File: src/rtl/nasti_lite_byte_master.sv
// Byte-stream to NASTI-Lite bridge: 57/52 command bytes become single write/read
// transactions, and the status byte (plus read data) is returned on the tx stream.
module nasti_lite_byte_master #(
  parameter logic [7:0] RESP_OK_BYTE  = 8'h4B,
  parameter logic [7:0] RESP_ERR_BYTE = 8'h45
) (
  input  logic       clk,
  input  logic       rstn,
  input  logic [7:0] rx_data,
  input  logic       rx_valid,
  output logic       rx_ready,
  output logic [7:0] tx_data,
  output logic       tx_valid,
  input  logic       tx_ready,
  output logic [7:0] aw_addr,
  output logic       aw_valid,
  input  logic       aw_ready,
  output logic [7:0] w_data,
  output logic       w_strb,
  output logic       w_valid,
  input  logic       w_ready,
  input  logic [1:0] b_resp,
  input  logic       b_valid,
  output logic       b_ready,
  output logic [7:0] ar_addr,
  output logic       ar_valid,
  input  logic       ar_ready,
  input  logic [7:0] r_data,
  input  logic [1:0] r_resp,
  input  logic       r_valid,
  output logic       r_ready
);

  localparam logic [7:0] CMD_WRITE = 8'h57;
  localparam logic [7:0] CMD_READ  = 8'h52;

  typedef enum logic [3:0] {
    S_IDLE,
    S_GET_ADDR,
    S_GET_DATA,
    S_WR_REQ,
    S_WR_RESP,
    S_RD_REQ,
    S_RD_RESP,
    S_SEND_STAT,
    S_SEND_DATA
  } state_t;

  state_t     state, state_nxt;
  logic       op_wr;
  logic [7:0] addr_q;
  logic [7:0] wdata_q;
  logic [7:0] rdata_q;
  logic [7:0] status_q;
  logic       aw_pend;
  logic       w_pend;

  logic rx_acc;
  logic aw_hs;
  logic w_hs;
  logic b_hs;
  logic r_hs;
  logic aw_done;
  logic w_done;

  function automatic logic [7:0] resp_to_status(input logic [1:0] resp);
    return (resp == 2'b00) ? RESP_OK_BYTE : RESP_ERR_BYTE;
  endfunction

  // Every output is a pure decode of registered state.
  assign rx_ready = (state == S_IDLE) || (state == S_GET_ADDR) || (state == S_GET_DATA);
  assign aw_valid = (state == S_WR_REQ) && aw_pend;
  assign w_valid  = (state == S_WR_REQ) && w_pend;
  assign aw_addr  = addr_q;
  assign w_data   = wdata_q;
  assign w_strb   = 1'b1;
  assign b_ready  = (state == S_WR_RESP);
  assign ar_valid = (state == S_RD_REQ);
  assign ar_addr  = addr_q;
  assign r_ready  = (state == S_RD_RESP);
  assign tx_valid = (state == S_SEND_STAT) || (state == S_SEND_DATA);
  assign tx_data  = (state == S_SEND_DATA) ? rdata_q : status_q;

  assign rx_acc  = rx_valid && rx_ready;
  assign aw_hs   = aw_valid && aw_ready;
  assign w_hs    = w_valid && w_ready;
  assign b_hs    = b_valid && b_ready;
  assign r_hs    = r_valid && r_ready;
  // A channel counts as done if it handshook earlier or is handshaking now.
  assign aw_done = !aw_pend || aw_ready;
  assign w_done  = !w_pend || w_ready;

  always_ff @(posedge clk or negedge rstn) begin
    if (!rstn) state <= S_IDLE;
    else       state <= state_nxt;
  end

  always_comb begin
    state_nxt = state;
    case (state)
      S_IDLE:
        if (rx_acc && ((rx_data == CMD_WRITE) || (rx_data == CMD_READ)))
          state_nxt = S_GET_ADDR;
      S_GET_ADDR:
        if (rx_acc) state_nxt = op_wr ? S_GET_DATA : S_RD_REQ;
      S_GET_DATA:
        if (rx_acc) state_nxt = S_WR_REQ;
      S_WR_REQ:
        if (aw_done && w_done) state_nxt = S_WR_RESP;
      S_WR_RESP:
        if (b_valid) state_nxt = S_SEND_STAT;
      S_RD_REQ:
        if (ar_ready) state_nxt = S_RD_RESP;
      S_RD_RESP:
        if (r_valid) state_nxt = S_SEND_STAT;
      S_SEND_STAT:
        if (tx_ready) state_nxt = op_wr ? S_IDLE : S_SEND_DATA;
      S_SEND_DATA:
        if (tx_ready) state_nxt = S_IDLE;
      default:
        state_nxt = S_IDLE;
    endcase
  end

  always_ff @(posedge clk or negedge rstn) begin
    if (!rstn) begin
      op_wr    <= 1'b0;
      addr_q   <= 8'h00;
      wdata_q  <= 8'h00;
      rdata_q  <= 8'h00;
      status_q <= 8'h00;
      aw_pend  <= 1'b0;
      w_pend   <= 1'b0;
    end else begin
      if (state == S_IDLE && rx_acc)
        op_wr <= (rx_data == CMD_WRITE);
      if (state == S_GET_ADDR && rx_acc)
        addr_q <= rx_data;
      // Both write channels arm together so AW and W rise on the same cycle.
      if (state == S_GET_DATA && rx_acc) begin
        wdata_q <= rx_data;
        aw_pend <= 1'b1;
        w_pend  <= 1'b1;
      end else begin
        if (aw_hs) aw_pend <= 1'b0;
        if (w_hs)  w_pend  <= 1'b0;
      end
      if (b_hs)
        status_q <= resp_to_status(b_resp);
      if (r_hs) begin
        status_q <= resp_to_status(r_resp);
        rdata_q  <= r_data;
      end
    end
  end

endmodule

File: config.mk
export PLATFORM = ihp-sg13g2
export DESIGN_NAME = nasti_lite_byte_master
export DESIGN_NICKNAME = d
export VERILOG_FILES = /design/src/rtl/nasti_lite_byte_master.sv
export SDC_FILE = /design/constraint.sdc
export NUM_CORES = 1
export LEC_CHECK = 0
export BUFFER_PORTS_ARGS = -buffer_cell sg13g2_buf_2
export CORE_MARGIN = 25
export CORE_UTILIZATION = 50
export CTS_BUF_LIST = sg13g2_buf_8
export CTS_CLUSTER_SIZE = 6
export DETAILED_ROUTE_END_ITERATION = 8
export GPL_TIMING_DRIVEN = 0
export HOLD_SLACK_MARGIN = 0.1
export PLACE_DENSITY = 0.8
export SLEW_MARGIN = 15
export SYNTH_ARGS = -nofsm -noshare
export SYNTH_HDL_FRONTEND = slang
export SYNTH_SLANG_ARGS = --single-unit
File: constraint.sdc
create_clock -name clk -period 1.35 [get_ports clk]
set_clock_uncertainty 0.2 [all_clocks]
set_input_delay 0.135 -clock clk [delete_from_list [all_inputs] [get_ports clk]]
set_output_delay 0.135 -clock clk [all_outputs]
set_load 0.01 [all_outputs]
==> flow_summary.yaml, run 1 <==
final_layout:
  final_common_cell: "buf_2"
  layout_common_cells: "buf_2 (69), buf_1 (37), mux2_1 (32)"
  nets: 335
  design_area_um2: 4960
  antenna-diode-count: 0
  area_delta_synth_final_pct: 51.8
  drive_above_1_share_pct: 36.1
route:
  wire_per_inst_um: 27.6
  first_pass_iters: 4
  drc: 0
  viasPerCell: 5.57
  metal3_length_um: 3560
  ant_nets: 0
  top_layer: "Metal4"
  wl_metal4_um: 317
  vias: 1726
  metal2_length_um: 4670
  dr.first_iter.drc_count: 159
  drt_wl_total_um: 8550
placed_design:
  place_hpwl_um: 5770
  post_dp_cell_area_um2: 3960
  gp_congestion: 0.554
  preCtsSetupSlack_ns: -0.322
  port_buffers: 67
worst_setup_path:
  path_cells: "buf_8, buf_16, nor2b_2, and2_2, mux2_1, buf_2"
  r2r_slack_ns: 0.01
  arrival_ns: 1.02
  crit_type: "flip-flop to output pin"
  startpoint_type: "flip-flop"
  max_stage_delay_ns: 0.19
  crit_fanout: 5
  cp.buffers_inverters: 3
  critPathSlowestCell: "dfrbpq_2"
  reg2reg_to: "state[1]"
  critPathCaptureType: "output pin"
  critPathTopFamily: "buffers and inverters"
  rr_worst_depth: 8
  required_ns: 1.01
  r2r_start: "state[1]"
sta:
  report.final.slew_viol_count: 0
  fin_ws_ns: -0.00317
  timing_hold_violations_final: 0
  rsz0062_at_grt: "yes"
  tightest_slew_ns: 0.257
  min_period_over_period_pct: 100
  max_freq_mhz: 739
  finalCriticalPeriod_ns: 1.35
  max-slew-margin-rel_pct: 89.7
  whs_ns: 0.117
  drv_fanout: 0
  setup_violations: 1
  final.setup.tns_ns: -0.00317
cts:
  clock_path_buffers: 2
  cts_inserted_buffers: 9
  clkLatencyLatePin_ns: 0.17
  cts_root_buf: "buf_8"
  cts_tree: "built"
  htreeDepth: 3
  cts_sinks: 34
  path_clk_slew_ns: 0.03
die:
  dieHeight_um: 131
  die-area_um2: 17100
  io_pins: 69
  tap_cells: 0
  core_area_um2: 6360
  initial_utilization_pct: 51.4
  fp-row-count: 21
  fp.dieW_um: 131
global_route:
  grt_pass1_wl_um: 12800
  grt_pass1_vias: 1814
  track_usage_pct: 6.82
  gr-total-overflow: 0
  grt_max_degree: 9
  antenna_found_initial: 0
job:
  max-cap-violations: 0
worst_hold_path:
  hold_depth: 1
  hp-start: "w_data[1]"
  min_path_type: "flip-flop to flip-flop"
  min_to: "w_data[1]"
pwr:
  ir_drop_uv: 10900
  powerDensity_nw_per_um2: 709
  power_leakage_uw: 0.138
  totalPowerFinal_uw: 3520
yosys:
  ys_seq_elements: 34
  synthCells: 168
  yosysWarnings: 1
  synthMuxAreaShare_pct: 17.8
  yosysTopAreaCellShare_pct: 50.9
  ys_types: 35
  synth.area.top_cells: "dfrbpq_1 (51%), mux2_1 (18%), and2_1 (2.5%), nand2_1 (2.4%), buf_1 (2.2%)"
  synth_simple_gate_area_share_pct: 17.7
  synth_compound_area_share_pct: 5.99
  synth_comb_area_leader: "multiplexers"
  synth_area_per_cell_um2: 19.5
  synth.largest_area_cell: "dfrbpq_1"
  ys_seq_area_share_pct: 50.9
  synth_xor_area_share_pct: 0.444
  synth_area_um2: 3270
  syn_nets: 197
status:
  status: "finished, violations left"
  violations: "setup timing"
==> logic make-up after synthesis <==
family                    after synthesis
and+or+nand+nor                        60
DFF                                    34
muxes                                  32
buffers and inverters                  22
AOI/OAI and AO/OA                      18
xor gates and xnor gates                1
other                                   1
==> area by class of cell <==
class / count / area, um2
clock inverters: 6 / 32.7
plain buffers: 13 / 120
inverters: 7 / 38.1
tie cells: 1 / 7.26
repair buffers: 129 / 1460
fillers: 252 / 1400
clock buffers: 9 / 212
multi-input cells: 111 / 1420
flip-flops and latches: 34 / 1670
==> synthesized netlist by cell type (all sizes together) <==
cell type / number
inv: 7
or3: 2
nand4: 1
nand2b: 3
nand3b: 1
xnor2: 1
nor4: 2
nor2: 5
o21ai: 4
nand3: 7
mux2: 32
buf: 15
nor3: 7
or2: 2
nand2: 12
a21o: 3
nor2b: 4
a21oi: 7
a221oi: 2
tiehi: 1
a22oi: 2
and2: 11
dfrbpq: 34
or4: 3
==> registers in the layout (all words and copies together) (netlist names) <==
| name | cells |
|---|---|
| rdata_q | 8 |
| w_data | 8 |
| state | 4 |
| status_q | 3 |
| ar_addr | 8 |
| op_wr | 1 |
| aw_pend | 1 |
| w_pend | 1 |
==> through the flow <==
step	instances	util, %
after floorplan	168	-
after global placement	235	60.9
after detailed placement	246	62.2
after CTS	299	74.6
after global routing	310	78.0
final	310	78.0
==> power breakdown <==
group          internal (uW)  switching [uW]
combinational            470             340
sequential              1800             124
clock                    502             288
total                   2770             752
==> what timing repair did <==
| item | CTS | global route |
|---|---|---|
| endpoints found under the setup margin | 42 | 29 |
| hold endpoints to repair | 32 | 0 |
| hold buffers | 26 | 0 |
| pin swaps | 3 | 11 |
| setup buffers | 14 | 16 |
| resized for setup | 17 | 23 |
==> metal layers <==
metal,global-route usage (%),up-vias
Metal1,-,888
Metal2,18.0,791
Metal4,0.0528,0
Metal5,0,-
Metal3,10.1,47
==> worst max path at each step <==
stage                     startpoint           to  slack, ns  cells past startpoint
after floorplan             state[1]     state[3]       0.16                      6
final                       state[2]   tx_data[1]     -0.003                      6
after detailed placement    state[1]  status_q[2]      -0.32                      8
after global routing        state[2]   tx_data[1]      -0.07                      6
after global placement      state[3]     state[1]       0.04                      5
after CTS                   state[2]   tx_data[1]      0.003                      6
(Power assumes the default switching activity.)
==> inputs of run 2 (changes only) <==
--- a/config.mk
+++ b/config.mk
@@ -13,7 +13,7 @@
 export DETAILED_ROUTE_END_ITERATION = 8
 export GPL_TIMING_DRIVEN = 0
 export HOLD_SLACK_MARGIN = 0.1
-export PLACE_DENSITY = 0.8
+export PLACE_DENSITY = 0.9
 export SLEW_MARGIN = 15
 export SYNTH_ARGS = -nofsm -noshare
 export SYNTH_HDL_FRONTEND = slang
==> constraint.sdc (replaced) <==
create_clock -name clk -period 1.35 [get_ports clk]
set_clock_uncertainty 0.2 [all_clocks]
set_input_delay 0.135 -clock clk [delete_from_list [all_inputs] [get_ports clk]]
set_output_delay 0.135 -clock clk [all_outputs]
set_load 0.05 [all_outputs]
==> run 2 against run 1 <==
- the run now ends clean
- routed wire length is 3.7% lower
- worst hold slack worse by 0.014 ns
- first-iteration DRC count is 23% lower
- largest power group unchanged
- highest routed layer unchanged
==> flow_summary.yaml, run 2 (same netlist as run 1, synthesis figures left out) <==
sta:
  final.setup.tns_ns: 0
  max_freq_mhz: 750
  rsz0062_at_grt: "yes"
  max-slew-margin-rel_pct: 88.5
  finalCriticalPeriod_ns: 1.33
  tightest_slew_ns: 0.288
  setup_violations: 0
  min_period_over_period_pct: 98.8
  fin_ws_ns: 0.0165
  drv_fanout: 0
  report.final.slew_viol_count: 0
  whs_ns: 0.103
  timing_hold_violations_final: 0
final_layout:
  multiInputGateArea_um2: 1400
  final_common_cell: "buf_2"
  fillCellCount: 238
  nets: 338
  seqCellArea_um2: 1670
  antenna-diode-count: 0
  layout_common_cells: "buf_2 (62), buf_1 (40), mux2_1 (32)"
  drive_above_1_share_pct: 34.8
  area_delta_synth_final_pct: 54.6
route:
  dr.first_iter.drc_count: 123
  drt_wl_total_um: 8240
  viasPerCell: 5.38
  wire_per_inst_um: 26.3
  ant_nets: 0
  drc: 0
  vias: 1685
  first_pass_iters: 5
global_route:
  grt_pass1_wl_um: 12100
  track_usage_pct: 6.35
  grt_max_degree: 9
  gr-total-overflow: 0
  antenna_found_initial: 0
  grt_pass1_vias: 1813
die:
  initial_utilization_pct: 51.4
  fp-row-count: 21
  fp.dieW_um: 131
  dieHeight_um: 131
  core_area_um2: 6360
  io_pins: 69
  tap_cells: 0
  die-area_um2: 17100
placed_design:
  port_buffers: 67
  gp_congestion: 0.541
  place_hpwl_um: 5780
  preCtsSetupSlack_ns: -0.327
worst_setup_path:
  r2r_slack_ns: 0.02
  required_ns: 1.01
  crit_start: "state[3]"
  reg2reg_to: "status_q[2]"
  critPathCaptureType: "output pin"
  crit_fanout: 3
  crit_type: "flip-flop to output pin"
  startpoint_type: "flip-flop"
  r2r_start: "state[3]"
  setup.worst_path.end: "tx_data[6]"
  rr_worst_depth: 8
  arrival_ns: 1.00
pwr:
  ir_drop_uv: 9090
  powerDensity_nw_per_um2: 832
  power_leakage_uw: 0.138
status:
  status: "finished clean"
cts:
  cts_root_buf: "buf_8"
  htreeDepth: 3
  path_clk_slew_ns: 0.03
  cts_tree: "built"
  clkLatencyLatePin_ns: 0.17
  cts_sinks: 34
  clock_path_buffers: 2
  cts_inserted_buffers: 9
worst_hold_path:
  min_path_type: "flip-flop to flip-flop"
job:
  max-cap-violations: 0
run 2: changes by cell type in the layout (fill, tap and decap cells not counted), sizes merged:
cell / delta
dlygate4sd2: -2
dlygate4sd3: +3
buf: +2
run 2: final cells by class:
type / count / share of cell area [%]
sequential: 34 / 33.1
timing repair buffer: 133 / 31.5
multi-input combinational: 111 / 27.7
clock buffer: 9 / 4.20
buffer: 12 / 1.90
inverter: 7 / 0.790
clock inverter: 6 / 0.646
tie: 1 / 0.144
run 2: report_power, final:
part           switching, uW  total (uW)  internal [uW]
logic                    928        1500            576
registers                123        1920           1800
clock network            278         779            501
total                   1330        4200           2880
run 2: what timing repair did:
item / 4_1_cts / 5_1_grt
setup endpoints to repair: 45 / 20
hold endpoints to repair: 35 / 0
hold buffers: 27 / 0
setup buffers: 12 / 16
resized for setup: 35 / 13
pin swaps: 4 / 8
run 2: per-stage QoR:
stage / instance area, um2 / total power [uW] / util, % / instances
after global placement: 3880 / 3250 / 60.9 / 235
after CTS: 4850 / 4170 / 76.2 / 297
final: 5050 / 4200 / 79.4 / 313
after floorplan: 3270 / 2830 / - / 168
after detailed placement: 3960 / 3280 / 62.2 / 246
after global routing: 5050 / 4370 / 79.4 / 313
run 2: metal layers:
metal | vias up | track usage, % | wire length, um
Metal1 | 893 | - | -
Metal4 | 0 | 0 | 229
Metal5 | - | 0 | 0
Metal3 | 40 | 10.2 | 3510
Metal2 | 752 | 15.8 | 4500
run 2: worst max-delay path, cell delays in order (launching register included):
cell	delay, ns
dfrbpq_2	0.19
buf_8	0.07
nor2b_2	0.11
buf_1	0.09
nand2_2	0.09
mux2_1	0.18
buf_8	0.10
run 2: worst min path at each step:
stage               start          to  slack, ns  depth (start not counted)
2_1_floorplan        rstn  ar_addr[0]       0.03                          0
3_3_place_gp       w_pend      w_pend       0.09                          2
3_5_place_dp       w_pend      w_pend       0.09                          2
4_1_cts        rx_data[7]    state[0]       0.09                          4
5_1_grt        rx_data[7]    state[0]       0.11                          4
6_report           w_pend      w_pend       0.10                          2
